This run uses the IHP SG13G2 PDK with a modified .lib file. The gates' delay, capacitance and power values were changed, so the results differ from those of the original IHP SG13G2. The other PDK files (.lef, .gds, wire RC) are unchanged.

==> config.mk <==
export PLATFORM = ihp-sg13g2
export DESIGN_NAME = alu_result_stage
export DESIGN_NICKNAME = d
export VERILOG_FILES = /design/src/rtl/alu_pkg.sv /design/src/rtl/alu_flag_gen.sv /design/src/rtl/alu_result_stage.sv
export SDC_FILE = /design/constraint.sdc
export NUM_CORES = 1
export LEC_CHECK = 0
export BUFFER_PORTS_ARGS = -buffer_cell sg13g2_buf_2
export CORE_AREA = 18 18 103 106
export CTS_BUF_LIST = sg13g2_buf_8
export DETAILED_ROUTE_END_ITERATION = 8
export DIE_AREA = 0 0 121 124
export GPL_TIMING_DRIVEN = 0
export LIB_FILES = /design/modified/sg13g2_stdcell_typ_1p20V_25C.lib
export PLACE_DENSITY = 0.85
export SYNTH_ARGS = -nofsm -noshare
export SYNTH_HDL_FRONTEND = slang
export SYNTH_SLANG_ARGS = --single-unit
==> constraint.sdc <==
create_clock -name clk -period 0.95 [get_ports clk]
set_clock_uncertainty 0.1 [all_clocks]
set_input_delay 0.095 -clock clk [delete_from_list [all_inputs] [get_ports clk]]
set_output_delay 0.095 -clock clk [all_outputs]
set_load 0.02 [all_outputs]
==> src/rtl/alu_pkg.sv <==
// Shared ALU definitions: unit select encodings, flag struct and flag bit positions.
package alu_pkg;

  localparam int WIDTH = 16;

  typedef enum logic [1:0] {
    SEL_ARITH = 2'd0,
    SEL_LOGIC = 2'd1,
    SEL_SHIFT = 2'd2,
    SEL_PASS  = 2'd3
  } alu_sel_e;

  typedef struct packed {
    logic n;
    logic z;
    logic c;
    logic v;
  } alu_flags_t;

  localparam int FLAG_N = 3;
  localparam int FLAG_Z = 2;
  localparam int FLAG_C = 1;
  localparam int FLAG_V = 0;

endpackage

==> src/rtl/alu_flag_gen.sv <==
// Combinational N/Z/C/V derivation from a selected ALU result and its producing unit.
module alu_flag_gen
  import alu_pkg::*;
#(
  parameter int WIDTH = 16
) (
  input  logic [WIDTH-1:0] result,
  input  logic [1:0]       sel,
  input  logic             carry,
  input  logic             overflow,
  output alu_flags_t       flags
);

  always_comb begin
    flags   = '0;
    flags.n = result[WIDTH-1];
    flags.z = (result == '0);
    // Only the adder and shifter produce a meaningful carry; only the adder overflows.
    if (sel == SEL_ARITH) begin
      flags.c = carry;
      flags.v = overflow;
    end else if (sel == SEL_SHIFT) begin
      flags.c = carry;
    end
  end

endmodule

==> src/rtl/alu_result_stage.sv <==
// Registered ALU result stage: flag capture, 2-entry skid buffer on valid/ready, sticky overflow.
module alu_result_stage
  import alu_pkg::*;
#(
  parameter int WIDTH = 16
) (
  input  logic             clk,
  input  logic             rst,
  input  logic             in_valid,
  output logic             in_ready,
  input  logic [WIDTH-1:0] in_result,
  input  logic [1:0]       in_sel,
  input  logic             in_carry,
  input  logic             in_overflow,
  output logic             out_valid,
  input  logic             out_ready,
  output logic [WIDTH-1:0] out_result,
  output logic [3:0]       out_flags,
  output logic             sticky_ovf,
  input  logic             sticky_clr,
  output logic [1:0]       occupancy
);

  alu_flags_t       in_flags;

  logic             main_valid_q, main_valid_d;
  logic [WIDTH-1:0] main_result_q, main_result_d;
  alu_flags_t       main_flags_q, main_flags_d;
  logic             skid_valid_q, skid_valid_d;
  logic [WIDTH-1:0] skid_result_q, skid_result_d;
  alu_flags_t       skid_flags_q, skid_flags_d;
  logic             sticky_q, sticky_d;
  logic [1:0]       occupancy_q, occupancy_d;

  logic             accept;
  logic             drain;

  alu_flag_gen #(.WIDTH(WIDTH)) u_flag_gen (
    .result   (in_result),
    .sel      (in_sel),
    .carry    (in_carry),
    .overflow (in_overflow),
    .flags    (in_flags)
  );

  // Ready depends only on registered state and reset, never on out_ready.
  assign in_ready = !rst && !skid_valid_q;
  assign accept   = in_valid && in_ready;
  assign drain    = main_valid_q && out_ready;

  always_comb begin
    main_valid_d  = main_valid_q;
    main_result_d = main_result_q;
    main_flags_d  = main_flags_q;
    skid_valid_d  = skid_valid_q;
    skid_result_d = skid_result_q;
    skid_flags_d  = skid_flags_q;

    if (drain) begin
      if (skid_valid_q) begin
        main_result_d = skid_result_q;
        main_flags_d  = skid_flags_q;
        skid_valid_d  = 1'b0;
      end else begin
        main_valid_d  = 1'b0;
      end
    end

    // accept implies skid is empty, so the incoming beat never collides with a skid-to-main move.
    if (accept) begin
      if (!main_valid_q || drain) begin
        main_valid_d  = 1'b1;
        main_result_d = in_result;
        main_flags_d  = in_flags;
      end else begin
        skid_valid_d  = 1'b1;
        skid_result_d = in_result;
        skid_flags_d  = in_flags;
      end
    end

    sticky_d    = (sticky_q && !sticky_clr) || (drain && main_flags_q.v);
    occupancy_d = {1'b0, main_valid_d} + {1'b0, skid_valid_d};
  end

  always_ff @(posedge clk) begin
    if (rst) begin
      main_valid_q  <= 1'b0;
      main_result_q <= '0;
      main_flags_q  <= '0;
      skid_valid_q  <= 1'b0;
      skid_result_q <= '0;
      skid_flags_q  <= '0;
      sticky_q      <= 1'b0;
      occupancy_q   <= 2'd0;
    end else begin
      main_valid_q  <= main_valid_d;
      main_result_q <= main_result_d;
      main_flags_q  <= main_flags_d;
      skid_valid_q  <= skid_valid_d;
      skid_result_q <= skid_result_d;
      skid_flags_q  <= skid_flags_d;
      sticky_q      <= sticky_d;
      occupancy_q   <= occupancy_d;
    end
  end

  assign out_valid  = main_valid_q;
  assign out_result = main_result_q;
  assign out_flags  = main_flags_q;
  assign sticky_ovf = sticky_q;
  assign occupancy  = occupancy_q;

endmodule

==> ihp-sg13g2_excerpts/config.mk <==
# Excerpt of ihp-sg13g2/config.mk
# The design's config.mk overrides what is set with ?=.
export DONT_USE_CELLS += \
sg13g2_lgcp_1 \
sg13g2_sighold \
sg13g2_slgcp_1 \
sg13g2_dfrbp_2
export IO_PLACER_V ?= Metal2
export IO_PLACER_H ?= Metal3
export MIN_ROUTING_LAYER    ?= Metal2
export MAX_ROUTING_LAYER    ?= Metal5
==> ihp-sg13g2_excerpts/tech.lef <==
# Excerpt of ihp-sg13g2/lef/sg13g2_tech.lef
LAYER Metal1
  TYPE ROUTING ;
  DIRECTION HORIZONTAL ;
  PITCH 0.42 ;
  WIDTH 0.16 ;
END Metal1
LAYER Metal2
  TYPE ROUTING ;
  DIRECTION VERTICAL ;
  PITCH 0.48 ;
  WIDTH 0.20 ;
END Metal2
LAYER Metal3
  TYPE ROUTING ;
  DIRECTION HORIZONTAL ;
  PITCH 0.42 ;
  WIDTH 0.20 ;
END Metal3
LAYER Metal4
  TYPE ROUTING ;
  DIRECTION VERTICAL ;
  PITCH 0.48 ;
  WIDTH 0.20 ;
END Metal4
LAYER Metal5
  TYPE ROUTING ;
  DIRECTION HORIZONTAL ;
  PITCH 0.42 ;
  WIDTH 0.20 ;
END Metal5
# Excerpt of ihp-sg13g2/lef/sg13g2_stdcell.lef
SITE CoreSite
  CLASS CORE ;
  SIZE 0.48 BY 3.78 ;
END CoreSite
==> ihp-sg13g2_excerpts/setRC.tcl <==
# Excerpt of ihp-sg13g2/setRC.tcl
# kohm/um and pF/um, for estimates until the routed wires are extracted.
set_layer_rc -layer Metal2 -resistance 2.53519E-03 -capacitance 1.69121E-04
set_layer_rc -layer Metal3 -resistance 1.54329E-03 -capacitance 1.82832E-04
set_layer_rc -layer Metal4 -resistance 6.31424E-04 -capacitance 1.66454E-04
set_layer_rc -layer Metal5 -resistance 6.84051E-04 -capacitance 8.57431E-05
set_wire_rc -signal -resistance 2.07259E-03 -capacitance 1.73072E-04
set_wire_rc -clock -resistance 2.48603E-03 -capacitance 1.44812E-04
==> ihp-sg13g2_excerpts/modified/cells.lib <==
/* modified .lib (not the original values) */
/* Excerpt of the modified library that the flow read. Cells: for some kinds of gate, the type with
   the most total area after synthesis (run 1). Some cells of the worst setup path after layout (run
   1) are included. Delay tables are given for some arcs of that path, cut to the rows and columns
   near its slews and loads. Of an arc's conditions, only those that set its delay on the path are
   kept. Further tables are examples, with their first few index points only. Other cells,
   attributes and tables are omitted. */
/* /design/modified/sg13g2_stdcell_typ_1p20V_25C.lib (modified) */
library (sg13g2_stdcell_typ_1p20V_25C) {
  delay_model : table_lookup;
  capacitive_load_unit (1,pf);
  leakage_power_unit : "1pW";
  time_unit : "1ns";
  voltage_unit : "1V";
  input_threshold_pct_fall : 50;
  input_threshold_pct_rise : 50;
  nom_voltage : 1.2;
  output_threshold_pct_fall : 50;
  output_threshold_pct_rise : 50;
  slew_lower_threshold_pct_fall : 20;
  slew_lower_threshold_pct_rise : 20;
  slew_upper_threshold_pct_fall : 80;
  slew_upper_threshold_pct_rise : 80;
  power_lut_template (POWER_7x7ds1) {
    variable_1 : input_transition_time;
    variable_2 : total_output_net_capacitance;
  }
  lu_table_template (TIMING_DELAY_7x7ds1) {
    variable_1 : input_net_transition;
    variable_2 : total_output_net_capacitance;
  }
  power_lut_template (passive_POWER_7x1ds1) {
    variable_1 : input_transition_time;
  }
  cell (sg13g2_a21oi_1) {
    area : 9.072;
    cell_leakage_power : 96.1607;
    pin (Y) {
      direction : "output";
      function : "!((A1*A2)+B1)";
      max_capacitance : 0.3;
      internal_power () {
        related_pin : "B1";
        rise_power (POWER_7x7ds1) {
          index_1 ("0.0186, 0.0966, 0.174");
          index_2 ("0.001, 0.0234, 0.039");
          values ( \
            "0.00196225, 0.00235377, 0.00231765", \
            "0.00191024, 0.00213601, 0.00217803", \
            "0.00204499, 0.00206903, 0.00212109" \
          );
        }
      }
    }
    pin (A1) {
      direction : "input";
      capacitance : 0.00352629;
    }
    pin (A2) {
      direction : "input";
      capacitance : 0.0035679;
    }
    pin (B1) {
      direction : "input";
      capacitance : 0.0033676;
    }
  }
  cell (sg13g2_a221oi_1) {
    area : 14.5152;
    pin (Y) {
      direction : "output";
      function : "!((A1*A2)+(B1*B2)+C1)";
      max_capacitance : 0.3;
      timing () {
        related_pin : "A2";
        timing_sense : negative_unate;
        timing_type : combinational;
        when : "(A1 * B1 * !B2 * !C1)";
        cell_rise (TIMING_DELAY_7x7ds1) {
          index_1 ("0.0186, 0.0966, 0.174");
          index_2 ("0.001, 0.0234");
          values ( \
            "0.0628691, 0.168688", \
            "0.0789106, 0.185396", \
            "0.0898085, 0.197808" \
          );
        }
      }
    }
    pin (A1) {
      direction : "input";
      capacitance : 0.00347086;
    }
    pin (A2) {
      direction : "input";
      capacitance : 0.00351289;
    }
    pin (B1) {
      direction : "input";
      capacitance : 0.0034217;
    }
    pin (B2) {
      direction : "input";
      capacitance : 0.00353409;
    }
    pin (C1) {
      direction : "input";
      capacitance : 0.0033414;
    }
  }
  cell (sg13g2_and2_1) {
    area : 9.072;
    cell_leakage_power : 63.3006;
    pin (X) {
      direction : "output";
      function : "(A*B)";
      max_capacitance : 0.3;
    }
    pin (A) {
      direction : "input";
      capacitance : 0.00213575;
    }
    pin (B) {
      direction : "input";
      capacitance : 0.00213034;
    }
  }
  cell (sg13g2_and3_1) {
    area : 12.7008;
    pin (X) {
      direction : "output";
      function : "(A*B*C)";
      max_capacitance : 0.3;
      timing () {
        related_pin : "A";
        timing_sense : positive_unate;
        timing_type : combinational;
        cell_fall (TIMING_DELAY_7x7ds1) {
          index_1 ("0.0186, 0.0966, 0.174");
          index_2 ("0.001, 0.0234, 0.039");
          values ( \
            "0.0549013, 0.106798, 0.138647", \
            "0.0864921, 0.139728, 0.171672", \
            "0.106745, 0.161495, 0.193556" \
          );
        }
      }
    }
    pin (A) {
      direction : "input";
      capacitance : 0.00213;
    }
    pin (B) {
      direction : "input";
      capacitance : 0.0021121;
    }
    pin (C) {
      direction : "input";
      capacitance : 0.00211888;
    }
  }
  cell (sg13g2_buf_2) {
    area : 9.072;
    cell_leakage_power : 99.8498;
    pin (X) {
      direction : "output";
      function : "A";
      max_capacitance : 0.6;
      timing () {
        related_pin : "A";
        timing_sense : positive_unate;
        timing_type : combinational;
        cell_fall (TIMING_DELAY_7x7ds1) {
          index_1 ("0.0186, 0.0966");
          index_2 ("0.001, 0.0468, 0.078");
          values ( \
            "0.0421229, 0.0845719, 0.108817", \
            "0.0671568, 0.110503, 0.134807" \
          );
        }
      }
    }
    pin (A) {
      direction : "input";
      capacitance : 0.00261926;
    }
  }
  cell (sg13g2_buf_4) {
    area : 14.5152;
    pin (X) {
      direction : "output";
      function : "A";
      max_capacitance : 1.2;
      timing () {
        related_pin : "A";
        timing_sense : positive_unate;
        timing_type : combinational;
        cell_fall (TIMING_DELAY_7x7ds1) {
          index_1 ("0.0186, 0.0966");
          index_2 ("0.001, 0.0936");
          values ( \
            "0.0430868, 0.0873857", \
            "0.0688931, 0.113888" \
          );
        }
      }
    }
    pin (A) {
      direction : "input";
      capacitance : 0.00370215;
    }
  }
  cell (sg13g2_dfrbpq_1) {
    area : 48.9888;
    cell_leakage_power : 377.782;
    pin (Q) {
      direction : "output";
      function : "IQ";
      max_capacitance : 0.3;
    }
    pin (CLK) {
      direction : "input";
      capacitance : 0.00252041;
      internal_power () {
        rise_power (passive_POWER_7x1ds1) {
          index_1 ("0.0186, 0.0966");
          values ( \
            "0.0131457, 0.012686" \
          );
        }
      }
    }
    pin (D) {
      direction : "input";
      capacitance : 0.00129185;
    }
    pin (RESET_B) {
      direction : "input";
      capacitance : 0.00462886;
    }
    ff (IQ,IQN) {
      clear : "RESET_B'";
      clocked_on : "CLK";
      next_state : "D";
    }
  }
  cell (sg13g2_dfrbpq_2) {
    area : 50.8032;
    pin (Q) {
      direction : "output";
      function : "IQ";
      max_capacitance : 0.6;
      timing () {
        related_pin : "CLK";
        timing_sense : non_unate;
        timing_type : rising_edge;
        cell_rise (TIMING_DELAY_7x7ds1) {
          index_1 ("0.0186, 0.0966");
          index_2 ("0.001, 0.0468");
          values ( \
            "0.167479, 0.239245", \
            "0.205028, 0.276785" \
          );
        }
      }
    }
    pin (CLK) {
      direction : "input";
      capacitance : 0.00252894;
    }
    pin (D) {
      direction : "input";
      capacitance : 0.00129518;
    }
    pin (RESET_B) {
      direction : "input";
      capacitance : 0.00466896;
    }
    ff (IQ,IQN) {
      clear : "RESET_B'";
      clocked_on : "CLK";
      next_state : "D";
    }
  }
  cell (sg13g2_inv_1) {
    area : 5.4432;
    cell_leakage_power : 47.2524;
    pin (Y) {
      direction : "output";
      function : "!(A)";
      max_capacitance : 0.3;
      timing () {
        related_pin : "A";
        timing_sense : negative_unate;
        timing_type : combinational;
        cell_rise (TIMING_DELAY_7x7ds1) {
          index_1 ("0.0186, 0.0966");
          index_2 ("0.001, 0.0234");
          values ( \
            "0.0119275, 0.0492402", \
            "0.0231034, 0.0738798" \
          );
        }
      }
    }
    pin (A) {
      direction : "input";
      capacitance : 0.00249468;
    }
  }
  cell (sg13g2_mux2_1) {
    area : 18.144;
    cell_leakage_power : 182.291;
    pin (X) {
      direction : "output";
      function : "(!S*A0)+(S*A1)";
      max_capacitance : 0.3;
      timing () {
        related_pin : "A0";
        timing_sense : positive_unate;
        timing_type : combinational;
        cell_rise (TIMING_DELAY_7x7ds1) {
          index_1 ("0.0186, 0.0966");
          index_2 ("0.001, 0.0234, 0.039");
          values ( \
            "0.0419918, 0.0795274, 0.103121", \
            "0.0608677, 0.0985802, 0.122225" \
          );
        }
      }
    }
    pin (A0) {
      direction : "input";
      capacitance : 0.00272494;
    }
    pin (A1) {
      direction : "input";
      capacitance : 0.00282692;
    }
    pin (S) {
      direction : "input";
      capacitance : 0.0049493;
    }
  }
  cell (sg13g2_nand2_1) {
    area : 7.2576;
    cell_leakage_power : 67.4338;
    pin (Y) {
      direction : "output";
      function : "!(A*B)";
      max_capacitance : 0.3;
      internal_power () {
        related_pin : "B";
        rise_power (POWER_7x7ds1) {
          index_1 ("0.0186, 0.0966, 0.174");
          index_2 ("0.001, 0.0234, 0.039");
          values ( \
            "0.00234014, 0.00251714, 0.00248753", \
            "0.00215713, 0.00235383, 0.00236007", \
            "0.0022967, 0.00227985, 0.00232437" \
          );
        }
      }
    }
    pin (A) {
      direction : "input";
      capacitance : 0.00256848;
    }
    pin (B) {
      direction : "input";
      capacitance : 0.00265053;
    }
  }
  cell (sg13g2_nand2b_2) {
    area : 14.5152;
    pin (Y) {
      direction : "output";
      function : "!(!A_N*B)";
      max_capacitance : 0.6;
      timing () {
        related_pin : "B";
        timing_sense : negative_unate;
        timing_type : combinational;
        cell_fall (TIMING_DELAY_7x7ds1) {
          index_1 ("0.0186, 0.0966");
          index_2 ("0.001, 0.0468");
          values ( \
            "0.0250218, 0.117477", \
            "0.044179, 0.155042" \
          );
        }
      }
    }
    pin (A_N) {
      direction : "input";
      capacitance : 0.00195772;
    }
    pin (B) {
      direction : "input";
      capacitance : 0.00499794;
    }
  }
  cell (sg13g2_nor2_1) {
    area : 7.2576;
    cell_leakage_power : 35.6571;
    pin (Y) {
      direction : "output";
      function : "!(A+B)";
      max_capacitance : 0.3;
      timing () {
        related_pin : "A";
        timing_sense : negative_unate;
        timing_type : combinational;
        cell_rise (TIMING_DELAY_7x7ds1) {
          index_1 ("0.0186, 0.0966, 0.174");
          index_2 ("0.001, 0.0234");
          values ( \
            "0.030622, 0.126229", \
            "0.0478957, 0.148949", \
            "0.0572816, 0.168773" \
          );
        }
      }
    }
    pin (A) {
      direction : "input";
      capacitance : 0.00316231;
    }
    pin (B) {
      direction : "input";
      capacitance : 0.00303582;
    }
  }
  cell (sg13g2_o21ai_1) {
    area : 9.072;
    cell_leakage_power : 72.1848;
    pin (Y) {
      direction : "output";
      function : "!((A1+A2)*B1)";
      max_capacitance : 0.3;
      timing () {
        related_pin : "A1";
        timing_sense : negative_unate;
        timing_type : combinational;
        cell_rise (TIMING_DELAY_7x7ds1) {
          index_1 ("0.0186, 0.0966, 0.174");
          index_2 ("0.001, 0.0234");
          values ( \
            "0.0641678, 0.214682", \
            "0.0915344, 0.245791", \
            "0.109329, 0.272414" \
          );
        }
      }
    }
    pin (A1) {
      direction : "input";
      capacitance : 0.00394471;
    }
    pin (A2) {
      direction : "input";
      capacitance : 0.0039085;
    }
    pin (B1) {
      direction : "input";
      capacitance : 0.00375527;
    }
  }
  cell (sg13g2_or2_1) {
    area : 9.072;
    cell_leakage_power : 58.5964;
    pin (X) {
      direction : "output";
      function : "(A+B)";
      max_capacitance : 0.3;
      timing () {
        related_pin : "A";
        timing_sense : positive_unate;
        timing_type : combinational;
        cell_rise (TIMING_DELAY_7x7ds1) {
          index_1 ("0.0186, 0.0966");
          index_2 ("0.001, 0.0234, 0.039");
          values ( \
            "0.0434024, 0.0942026, 0.127646", \
            "0.0720184, 0.123222, 0.156706" \
          );
        }
      }
    }
    pin (A) {
      direction : "input";
      capacitance : 0.00219719;
    }
    pin (B) {
      direction : "input";
      capacitance : 0.00204444;
    }
  }
  cell (sg13g2_tiehi) {
    area : 7.2576;
    cell_leakage_power : 30.1944;
    pin (L_HI) {
      direction : "output";
      function : "1";
    }
  }
  cell (sg13g2_xnor2_1) {
    area : 14.5152;
    cell_leakage_power : 111.017;
    pin (Y) {
      direction : "output";
      function : "!(A^B)";
      max_capacitance : 0.3;
      timing () {
        related_pin : "A";
        timing_sense : non_unate;
        timing_type : combinational;
        cell_rise (TIMING_DELAY_7x7ds1) {
          index_1 ("0.0186, 0.0966");
          index_2 ("0.001, 0.0234");
          values ( \
            "0.0543961, 0.186415", \
            "0.0819378, 0.218583" \
          );
        }
      }
    }
    pin (A) {
      direction : "input";
      capacitance : 0.00444121;
    }
    pin (B) {
      direction : "input";
      capacitance : 0.00401976;
    }
  }
}
(results with the modified .lib)
Word-level counts from Yosys, hierarchy flattened. Cells that the tools add are included.

Flip-flop bits (word level): 45. Latch bits: 0. Bits in writable memories: 0. ROM bits: 0. Bits of input ports: 25. Word-level logic and storage cells: 49. Memories: 0.

$add $sub $neg: 1. Multipliers: 0. Divide/modulo/power cells: 0. Order comparisons: 0. Equal/unequal tests: 1. Shift-type cells: 0. Multiplexer cells: 18. Bitwise gates (word level): 1. Reductions and logical operators: 14.

Operator list (number): $mux 16 (4); $logic_not 16->1 (1); $mux 4 (4); $mux 1 (10); $logic_and 1x1->1 (5); $logic_not 1->1 (4); $add 1x1->2 (1); $eq 2x2->1 const B (1); $logic_not 2->1 (1); $logic_or 1x1->1 (2); $reduce_and 2->1 (1); $not 1->1 (1).

Logic depth before layout (Yosys ltp). Gate-level depths: netlist (run 1).

Depth after elaboration: 5. Depth in mapped cells: 6. Depth with buffers taken out: 4.

Modules after synthesis. From an unflattened synthesis (run 1), not the netlist that was laid out.

Cell total of the unflattened synthesis: 234. Area, all modules: 4007.9 µm².

By module, submodules not included: alu_result_stage (instances 1, cells each 225, area an instance 3886.4 µm², sequential area each 2204.5 µm²); alu_flag_gen (instances 1, cells each 9, area an instance 121.6 µm², sequential area each 0.0 µm²).

Worst setup path before layout (run 1). No wires, ideal clock.

Kind: reg-to-reg. From: reg main_valid_q (netlist: out_valid). To: reg skid_result_q[10]. Library setup time: 118 ps. Arrival time: 704 ps. Path slack: 28 ps. Stages on the path, launching flop included: 6. Buffers on the path: 1. Cell sequence: dfrbpq_1 -> nand2_2 -> nor4_2 -> buf_8 -> nand2_2 -> a21oi_2.

Cells in the longest elaborated chain, start to end: 4. Elaborated cells between the ends (all ways): 5.

Ends and longest elaborated chain: from (decl) (line alu_result_stage.sv:26) `logic main_valid_q, main_valid_d;`; from (signal assigned) (line alu_result_stage.sv:97) `main_valid_q <= main_valid_d;`; $logic_not 1->1 or $logic_and 1x1->1 (tied branches) (line alu_result_stage.sv:71, alu_result_stage.sv:49); $logic_or 1x1->1 * (line alu_result_stage.sv:71) `if (!main_valid_q || drain) begin`; $not 1->1 (no source line) *; $reduce_and 2->1 (no source line) *; to (signal assigned) (line alu_result_stage.sv:101) `skid_result_q <= skid_result_d;`; to (decl) (line alu_result_stage.sv:30) `logic [WIDTH-1:0] skid_result_q, skid_result_d;`.

Every way passes the cells marked *; elsewhere a longest branch is shown, timed or not. A chain may end at the register's enable or synchronous reset.

Final worst setup path (run 1).
From: reg main_valid_q (netlist: out_valid). To: reg main_result_q[1] (netlist: out_result[1]).

Cells in the longest elaborated chain, start to end: 4. Elaborated cells between the ends (all ways): 6.

Ends and longest elaborated chain: $logic_and 1x1->1 or $logic_not 1->1 (tied branches) (line alu_result_stage.sv:49, alu_result_stage.sv:71); $mux 16 or $logic_or 1x1->1 (tied branches) (line alu_result_stage.sv:59, alu_result_stage.sv:71); $mux 16 (line alu_result_stage.sv:71); $mux 16 * (line alu_result_stage.sv:70) `if (accept) begin`; to (signal assigned) (line alu_result_stage.sv:98) `main_result_q <= main_result_d;`; to (decl) (line alu_result_stage.sv:27) `logic [WIDTH-1:0] main_result_q, main_result_d;`.

Marks and branches as above.

Use of the excerpt's cells after synthesis (run 1).
Cells by type: dfrbpq_1 (number 44, area 2155.5 µm²); a21oi_1 (number 40, area 362.9 µm²); nand2_1 (number 46, area 333.8 µm²); o21ai_1 (number 15, area 136.1 µm²); a221oi_1 (number 5, area 72.6 µm²); nor2_1 (number 9, area 65.3 µm²); buf_2 (number 7, area 63.5 µm²); mux2_1 (number 2, area 36.3 µm²); buf_4 (number 2, area 29.0 µm²); inv_1 (number 5, area 27.2 µm²); and2_1 (number 2, area 18.1 µm²); or2_1 (number 2, area 18.1 µm²); nand2b_2 (number 1, area 14.5 µm²); xnor2_1 (number 1, area 14.5 µm²); and3_1 (number 1, area 12.7 µm²); tiehi (number 1, area 7.3 µm²); other types (13) (number 44, area 518.8 µm²); total (number 227, area 3886.4 µm²).

Slew, load and delay along the final worst setup path (run 1). Loads are pin plus wire capacitance. Wire resistance can move a delay away from a plain table lookup.

Kind: reg-to-reg. Clock arrival at the launching flip-flop: 0.1110 ns.

Arc by arc: dfrbpq_2 (timing arc CLK to Q, edge in and out rise to rise, input wire delay 0.0000 ns, input slew 0.0176 ns, fanout 7, load 0.0265 pF, cell delay 0.2068 ns); buf_1 (timing arc A to X, edge in and out rise to rise, input wire delay 0.0003 ns, input slew 0.0651 ns, fanout 1, load 0.0057 pF, cell delay 0.0576 ns); nand2b_2 (timing arc B to Y, edge in and out rise to fall, input wire delay 0.0000 ns, input slew 0.0234 ns, fanout 4, load 0.0147 pF, cell delay 0.0540 ns); and3_1 (timing arc A to X, edge in and out fall to fall, input wire delay 0.0002 ns, input slew 0.0517 ns, fanout 1, load 0.0120 pF, cell delay 0.0940 ns); buf_8 (timing arc A to X, edge in and out fall to fall, input wire delay 0.0002 ns, input slew 0.0436 ns, fanout 5, load 0.0302 pF, cell delay 0.0588 ns); buf_2 (timing arc A to X, edge in and out fall to fall, input wire delay 0.0002 ns, input slew 0.0186 ns, fanout 3, load 0.0227 pF, cell delay 0.0621 ns); buf_4 (timing arc A to X, edge in and out fall to fall, input wire delay 0.0001 ns, input slew 0.0321 ns, fanout 8, load 0.0572 pF, cell delay 0.0740 ns); a221oi_1 (timing arc A2 to Y, edge in and out fall to rise, input wire delay 0.0010 ns, input slew 0.0397 ns, fanout 1, load 0.0041 pF, cell delay 0.0817 ns).

Arrival time: 0.8020 ns. Required time: 0.8348 ns. Path slack: 0.0327 ns.

(results with the modified .lib)
==> results of run 1 <==
==> worst register-to-register path, delay by kind of cell, from the launching register on <==
kind / cells / stage delay (ps)
AO/OA/AOI/OAI: 1 / 80
buffers and inverters: 4 / 250
flip-flops: 1 / 210
AND/OR/NAND/NOR: 2 / 140
==> how the worst max path moves through the flow <==
stage,to,start,cells past startpoint
2_1_floorplan,skid_result_q[10]$_SDFFE_PP0P_,out_valid$_SDFF_PP0_,5
3_3_place_gp,skid_result_q[13]$_SDFFE_PP0P_,out_valid$_SDFF_PP0_,5
3_5_place_dp,skid_result_q[10]$_SDFFE_PP0P_,out_valid$_SDFF_PP0_,6
4_1_cts,skid_flags_q[1]$_SDFFE_PP0P_,out_valid$_SDFF_PP0_,7
5_1_grt,out_result[1]$_SDFF_PP0_,out_valid$_SDFF_PP0_,7
6_report,out_result[1]$_SDFF_PP0_,out_valid$_SDFF_PP0_,7
==> cells by family after synthesis <==
| logic type | synth area share (%) |
|---|---|
| other cells | 0.187 |
| flops | 55.5 |
| xor+xnor | 0.373 |
| mux | 0.934 |
| simple gates | 18.7 |
| buf+inv | 5.42 |
| compound gates | 19.0 |
==> through the flow <==
stage	setup TNS (ps)	instances	hold slack (ps)
after global placement	-535	319	124
after floorplan	0	270	54.6
after detailed placement	-3960	332	126
after global routing	-24.2	358	2.17
after CTS	0	353	2.82
final	0	358	11.5
==> repair_timing <==
item | CTS | global route
gates resized for setup | 16 | 17
pin swaps | 2 | 6
setup buffers | 8 | 6
endpoints found under the setup margin | 35 | 33
==> cell usage after synthesis <==
cell and number:
a21o_1 1, a21oi_1 40, a21oi_2 9, a221oi_1 5, a22oi_1 2, and2_1 2
and3_1 1, buf_1 6, buf_2 7, buf_4 2, buf_8 2, dfrbpq_1 44
inv_1 5, mux2_1 2, nand2_1 46, nand2_2 10, nand2b_1 1, nand2b_2 1
nand3_1 4, nor2_1 9, nor3_1 3, nor4_1 3, nor4_2 1, o21ai_1 15
or2_1 2, or3_1 1, or4_1 1, tiehi 1, xnor2_1 1
==> report_power, final <==
| group | internal [mW] | switching [mW] |
|---|---|---|
| Clock | 0.959 | 0.466 |
| Combinational | 0.194 | 0.229 |
| Sequential | 3.11 | 0.0253 |
==> flip-flops by register name (all words and copies together) (netlist names) <==
| signal | count |
|---|---|
| occupancy | 2 |
| skid_valid_q | 1 |
| skid_flags_q | 3 |
| sticky_ovf | 1 |
| out_flags | 4 |
| out_valid | 1 |
| out_result | 16 |
| skid_result_q | 16 |
==> final cells by class <==
type / instances / area [µm²] / share of cell area (%)
sequential: 44 / 2160 / 41.4
multi-input combinational: 160 / 1530 / 29.3
timing repair buffer: 76 / 738 / 14.2
tie: 44 / 319 / 6.13
clock buffer: 9 / 212 / 4.07
buffer: 16 / 207 / 3.97
inverter: 5 / 27.2 / 0.522
clock inverter: 4 / 21.8 / 0.418
==> layer usage <==
| layer | vias to the layer above | routed length (µm) |
|---|---|---|
| Metal1 | 1030 | - |
| Metal2 | 909 | 4760 |
| Metal3 | 69 | 3620 |
| Metal4 | 0 | 460 |
| Metal5 | - | 0 |
==> results.ini, run 1 <==
[worst_setup_path]
r2r_end=out_result[1]$_SDFF_PP0_
crit_fanout=8
crit_chain=buf_1, nand2b_2, and3_1, buf_8, buf_2, buf_4, a221oi_1
cpLargestDelayFamily=buffers and inverters
crit_buf_inv=4
crit_arrival_ps=800
path_class=reg2reg
cp_slowest_cell=dfrbpq_2
r2r_cells=7
end_kind=flop
slowest_delay_ps=210
rrSetupSlack_ps=30
startpoint_type=flop
worst_ep_required_time_ps=830
r2r_start=out_valid$_SDFF_PP0_

[floorplan]
die_w_um=121
io-pin-count=50
die_area_um2=15000
taps=0
start_util_pct=52.9
rows=23
die_h_um=124
fp.coreArea_um2=7340

[synthesis]
ys.warnings.count=1
synth.distinct_cells=29
synth-seq-area-share_pct=55.5
syn_avg_cell_area_um2=17.1
synth_top_area_cell=dfrbpq_1
synth_top_cells_by_area=dfrbpq_1, a21oi_1, nand2_1
syn_area_um2=3890
synth_top_area_share_pct=55.5
synth_seq_cells=44
postSynthCellCount=227

[global_route]
use_metal2_pct=22.6
grt_pass1_wl_mm=13.4
grt_busiest_layer=Metal2
overflow=0
grt_max_degree=9
use_metal3_pct=11.7
grt_antenna_before_repair=0
first_global_vias=1985
grt.total_usage_pct=8.31
grtUsagemetal4_pct=0

[clock_network]
clock_path_buffers=2
clkSinkCount=44
cts_tree=built
hold_buffers=0
root_buffer=buf_8
htreeDepth=3
cts_buffers=9
path_clk_slew_ps=20
insertion_delay_ps=110

[sta]
tightest_slew_ps=193
drv_fanout=0
clock.fmax_mhz=1090
relSlewSlack_pct=92.3
fin_crit_sh_pct=96.6
setup_viol=0
drv_slew=0
final_hold_viol_count=0
worst_slack_ps=32.7
period_needed_ps=917

[hold_path]
hold_end=skid_result_q[1]$_SDFFE_PP0P_
whs_path_depth=3
hp-class=in2reg
hold_start=in_result[1]

[run]
maxCapViolCount=0

[final_layout]
insertedDiodeCount=0
final_cell_area_um2=5210
final_common_cell=buf_2
final_cell_mix=buf_2, nand2_1, tiehi, dfrbpq_1, a21oi_1
nets=381
drive_gt1_share_pct=30.2
utilization_pct=70.9
nFillCells=353
syn_to_final_growth_pct=34.1

[placement]
port_buffers=49
hpwl_mm=6.61
place_area_um2=4740
post-place-ws_ps=-219
place.gp.congestion=0.486

[power_and_ir_drop]
irDropWorstVdd_uv=12800
power_leakage_nw=95.5
powerDensity_nw_per_um2=956
power.total_mw=4.98

[detailed_routing]
via_per_inst=5.61
dr.pass1.iters=4
drcViolationCount=0
routed_wl_mm=8.84
drtIter0Drc=88
num_vias=2008
routedWlPerCell_um=24.7
ant_nets=0

[run_status]
outcome=completed

No activity file was read; power rests on OpenSTA's default activity.
==> run 2, diff against run 1 <==
--- a/config.mk
+++ b/config.mk
@@ -5,11 +5,12 @@
 export SDC_FILE = /design/constraint.sdc
 export NUM_CORES = 1
 export LEC_CHECK = 0
+export ABC_AREA = 1
 export BUFFER_PORTS_ARGS = -buffer_cell sg13g2_buf_2
-export CORE_AREA = 18 18 103 106
+export CORE_AREA = 18 18 104 107
 export CTS_BUF_LIST = sg13g2_buf_8
 export DETAILED_ROUTE_END_ITERATION = 8
-export DIE_AREA = 0 0 121 124
+export DIE_AREA = 0 0 122 125
 export GPL_TIMING_DRIVEN = 0
 export LIB_FILES = /design/modified/sg13g2_stdcell_typ_1p20V_25C.lib
 export PLACE_DENSITY = 0.85
(results with the modified .lib)
==> run 2 against run 1 <==
  * Sequential share of layout area down 0.54 points
  * Count of clock-buffer cells in the layout stayed put
  * Die area rose by 1.6%
  * Global-route usage decreased by 0.70 points
  * Critical path type unchanged
  * Setup slack improved by 6.5 ps
  * Design area rose by 1.3%
  * Flip-flop and latch count did not move
==> results.ini, run 2 <==
[clock_network]
cts_tree=built
htreeDepth=3
path_clk_slew_ps=20
clkSinkCount=44
insertion_delay_ps=110
cts_buffers=9
root_buffer=buf_8
clock_path_buffers=2

[synthesis]
synth.distinct_cells=19
ys.warnings.count=1
synth_ff_type=dfrbpq_1
synth_seq_cells=44
yosysMostFrequentCell=nor2_1
postSynthCellCount=250
syn_avg_cell_area_um2=15.9
synth_top_area_share_pct=54.2
synth_top_cells_by_area=dfrbpq_1, a21oi_1, nor2_1
syn_area_um2=3970
synth_common_cells=nor2_1, a21oi_1, dfrbpq_1, nand2_1, inv_1
synth-seq-area-share_pct=54.2
synth_top_area_cell=dfrbpq_1

[detailed_routing]
drtIter0Drc=149
dr.pass1.iters=6
ant_nets=0
routed_wl_mm=8.21
drcViolationCount=0
routedWlPerCell_um=21.4
num_vias=1980
via_per_inst=5.17

[sta]
setup_viol=0
relSlewSlack_pct=93.0
final_hold_viol_count=0
drv_slew=0
period_needed_ps=911
fin_crit_sh_pct=95.9
worst_slack_ps=39.2
clock.fmax_mhz=1100
drv_fanout=0
finalSetupTns_ps=0
tightest_slew_ps=175

[worst_setup_path]
startpoint_type=flop
worst_ep_required_time_ps=840
crit_fanout=8
r2r_start=skid_valid_q$_SDFF_PP0_
r2r_end=out_result[14]$_SDFF_PP0_
crit_arrival_ps=800
r2r_cells=8
rrSetupSlack_ps=40
end_kind=flop
path_class=reg2reg

[power_and_ir_drop]
power_leakage_nw=93.8
power.total_mw=4.90
powerDensity_nw_per_um2=928
irDropWorstVdd_uv=7880

[placement]
place_area_um2=4810
post-place-ws_ps=-194
hpwl_mm=6.26
place.gp.congestion=0.485
port_buffers=48

[floorplan]
fp.coreArea_um2=7430
die_w_um=122
die_h_um=125
io-pin-count=50
taps=0
start_util_pct=53.5
rows=23
die_area_um2=15300

[global_route]
first_global_vias=1981
overflow=0
grt_pass1_wl_mm=12.6
grt_antenna_before_repair=0
grt_max_degree=9
grt.total_usage_pct=7.61

[final_layout]
final_cell_area_um2=5280
insertedDiodeCount=0
nets=406
final_common_cell=nor2_1
final_cell_mix=nor2_1, buf_2, a21oi_1, tiehi, dfrbpq_1
drive_gt1_share_pct=27.7
syn_to_final_growth_pct=32.9

[hold_path]
whs_path_depth=4
hold_end=occupancy[0]$_SDFF_PP0_
hp-class=in2reg
hold_start=rst

[run]
maxCapViolCount=0

[run_status]
outcome=completed

## run 2: cell count changes in the layout (fill, tap and decap cells not counted), sizes merged, moves of 4 or more
cell	change
a221oi	-5
buf	-4
inv	+13
nand2	-26
nand3	-4
nor2	+51
nor2b	+16
nor3	+17
nor4	-4
o21ai	-15
## run 2: kinds of logic (layout without fill, tap and decap cells)
logic type	Yosys count	after routing	synth area share (%)
compound gates	48	48	11.0
buf+inv	30	120	6.30
flops	44	44	54.2
other cells	1	44	0.183
simple gates	127	127	28.3
## run 2: worst max-delay path: stages, from the launching register on
cell      delay [ps]
dfrbpq_2         210
nor3_2           120
nand2_2           90
buf_8             70
buf_8             50
buf_8             60
nor2b_2           30
a21oi_1           20
a21oi_1           40
## run 2: power breakdown
| group | internal (mW) | switching (mW) |
|---|---|---|
| Combinational | 0.185 | 0.194 |
| Sequential | 3.09 | 0.0188 |
| Clock | 0.959 | 0.454 |
## run 2: routing by layer
layer   wire length (µm)  global-route usage [%]
Metal5                 1                       0
Metal4               291                       0
Metal3              3130                    10.5
Metal2              4790                    21.0
## run 2: stage by stage
stage	hold slack [ps]	cells	util [%]
final	10.9	383	71.1
after CTS	5.71	369	68.7
after global placement	100	341	63.6
after global routing	13.7	383	71.1
after detailed placement	103	353	64.7
after floorplan	69.4	293	-
## run 2: final cells by class
class                      instances  area, µm²
buffer                            12        151
inverter                          18        103
tie                               44        319
sequential                        44       2160
fill                             357       2150
timing repair buffer              77        742
clock buffer                       9        212
multi-input combinational        175       1570
clock inverter                     4       21.8
## run 2: how the worst max path moves through the flow
stage                                        from                              to  slack (ps)  depth (start not counted)
after floorplan              out_valid$_SDFF_PP0_         out_flags[0]$_SDFF_PP0_          80                          6
final                     skid_valid_q$_SDFF_PP0_       out_result[14]$_SDFF_PP0_          40                          8
after global placement    skid_valid_q$_SDFF_PP0_       out_result[11]$_SDFF_PP0_          30                          7
after detailed placement     out_valid$_SDFF_PP0_       out_result[14]$_SDFF_PP0_        -190                          8
after CTS                 skid_valid_q$_SDFF_PP0_  skid_result_q[13]$_SDFFE_PP0P_           7                          8
after global routing      skid_valid_q$_SDFF_PP0_       out_result[14]$_SDFF_PP0_          -3                          8
## run 2: timing repair
action,4_1_cts,5_1_grt
hold endpoints to repair,1,0
setup buffers,2,14
cloned,0,0
hold buffers,1,0
pin swaps,3,5
gates resized for setup,10,14
setup endpoints to repair,31,31
==> run 3, diff against run 2 <==
--- a/config.mk
+++ b/config.mk
@@ -5,15 +5,14 @@
 export SDC_FILE = /design/constraint.sdc
 export NUM_CORES = 1
 export LEC_CHECK = 0
-export ABC_AREA = 1
 export BUFFER_PORTS_ARGS = -buffer_cell sg13g2_buf_2
-export CORE_AREA = 18 18 104 107
+export CORE_AREA = 18 18 125 128
 export CTS_BUF_LIST = sg13g2_buf_8
 export DETAILED_ROUTE_END_ITERATION = 8
-export DIE_AREA = 0 0 122 125
+export DIE_AREA = 0 0 143 146
 export GPL_TIMING_DRIVEN = 0
 export LIB_FILES = /design/modified/sg13g2_stdcell_typ_1p20V_25C.lib
-export PLACE_DENSITY = 0.85
+export PLACE_DENSITY = 0.59
 export SYNTH_ARGS = -nofsm -noshare
 export SYNTH_HDL_FRONTEND = slang
 export SYNTH_SLANG_ARGS = --single-unit
(results with the modified .lib)
==> run 3 against run 2 <==
  * Non-clock buffer count is 2 higher
  * Clock power barely moved
  * Critical endpoint is now out_result[8]$_SDFF_PP0_
  * Utilization decreased by 25 points
  * Sequential share of layout area grew 0.79 points
  * Highest routed layer is now Metal4
  * Critical path type unchanged
==> results.ini, run 3 (same netlist as run 1, synthesis figures left out) <==
[run_status]
outcome=completed

[worst_setup_path]
startpoint_type=flop
slowest_delay_ps=210
crit_chain=and2_1, and2_1, buf_4, buf_8, buf_4, nand2_1, a21oi_1
crit_fanout=8
cpLargestDelayFamily=buffers and inverters
crit_arrival_ps=800
cp_slowest_cell=dfrbpq_2
crit_buf_inv=3
path_class=reg2reg
worst_ep_required_time_ps=840
end_kind=flop

[power_and_ir_drop]
powerDensity_nw_per_um2=959
power_leakage_nw=217
irDropWorstVdd_uv=13000

[clock_network]
insertion_delay_ps=110
hold_buffers=0
path_clk_slew_ps=20
clkSinkCount=44
htreeDepth=3
cts_buffers=9
cts_tree=built
clock_path_buffers=2
root_buffer=buf_8

[placement]
dpl.cell_count=332
post-place-ws_ps=-249
hpwl_mm=6.80
place.gp.congestion=0.536
port_buffers=49

[hold_path]
hp-class=in2reg

[final_layout]
final_cell_mix=buf_2, nand2_1, tiehi, dfrbpq_1, a21oi_1
utilization_pct=45.9
nets=380
syn_to_final_growth_pct=33.3
insertedDiodeCount=0
final_cells=357
nFillCells=727
drive_gt1_share_pct=29.4
final_common_cell=buf_2

[floorplan]
start_util_pct=34.5
io-pin-count=50
taps=0
rows=28
die_w_um=143
die_h_um=146
fp.coreArea_um2=11300
die_area_um2=20900

[sta]
drv_fanout=0
period_needed_ps=907
finalSetupTns_ps=0
fin_crit_sh_pct=95.5
setup_viol=0
clock.fmax_mhz=1100
tightest_slew_ps=202
rsz0062_at_grt=yes
worst_slack_ps=42.6
final_hold_viol_count=0
drv_slew=0
relSlewSlack_pct=92.0

[global_route]
grt_max_degree=9
overflow=0
grt_pass1_wl_mm=13.3
grt_antenna_before_repair=0
first_global_vias=2009
grt.total_usage_pct=5.86

[run]
maxCapViolCount=0

[detailed_routing]
routedWlPerCell_um=24.8
num_vias=1933
drtIter0Drc=72
routed_wl_mm=8.85
dr.pass1.iters=4
via_per_inst=5.41
ant_nets=0
drcViolationCount=0

run 3: cell types whose count changed in the layout (fill, tap and decap cells not counted), moves of 5 or more:
cell	before	now
nor3_1	10	3
a21oi_1	47	40
buf_4	6	11
nor2_1	56	8
nand2_1	25	46
a221oi_1	0	5
a21oi_2	0	9
inv_1	21	9
o21ai_1	0	15
nor2b_2	10	0
nor3_2	10	0
nand2_2	5	10
nor2b_1	6	0
run 3: final cells by class:
type / instances / area [µm²] / area share (%)
inverters: 5 / 27.2 / 0.525
plain buffers: 16 / 203 / 3.92
repair buffers: 75 / 720 / 13.9
tie cells: 44 / 319 / 6.16
clock inverters: 4 / 21.8 / 0.420
multi-input cells: 160 / 1520 / 29.3
flip-flops and latches: 44 / 2160 / 41.7
clock buffers: 9 / 212 / 4.10
run 3: metrics by stage:
stage	area (µm²)	hold WS, ps	total power, mW
2_1_floorplan	4200	54.6	3.34
3_3_place_gp	4640	126	3.51
3_5_place_dp	4740	128	3.53
4_1_cts	5050	5.17	4.97
5_1_grt	5180	8.78	5.11
6_report	5180	10.3	4.97
run 3: metal layers:
metal / up-vias / global-route usage (%) / routed length, µm
Metal5: - / 0 / 0
Metal4: 0 / 0 / 151
Metal3: 27 / 9.74 / 4130
Metal2: 880 / 14.1 / 4560
Metal1: 1026 / - / -
run 3: where the power goes:
part	switching, mW	internal [mW]
logic	0.222	0.188
registers	0.0263	3.11
clock network	0.462	0.959
run 3: repair_timing:
| action | in CTS | in global routing |
|---|---|---|
| pin swaps | 2 | 8 |
| resized for setup | 16 | 12 |
| setup buffers | 4 | 9 |
| setup endpoints to repair | 35 | 32 |
| gates cloned | 0 | 0 |
run 3: worst paths after layout:
check	from	end	slack [ps]	cells past startpoint
hold / removal	in_result[0]	skid_result_q[0]$_SDFFE_PP0P_	10	3
setup / recovery	out_valid$_SDFF_PP0_	out_result[8]$_SDFF_PP0_	40	7
setup reg to reg	out_valid$_SDFF_PP0_	out_result[8]$_SDFF_PP0_	40	7
hold reg to reg	skid_result_q[12]$_SDFFE_PP0P_	out_result[12]$_SDFF_PP0_	160	2
run 3: tightest hold or removal path, stage by stage:
cell     delay (ps)
buf_2            40
nand2_1          30
a21oi_1          20
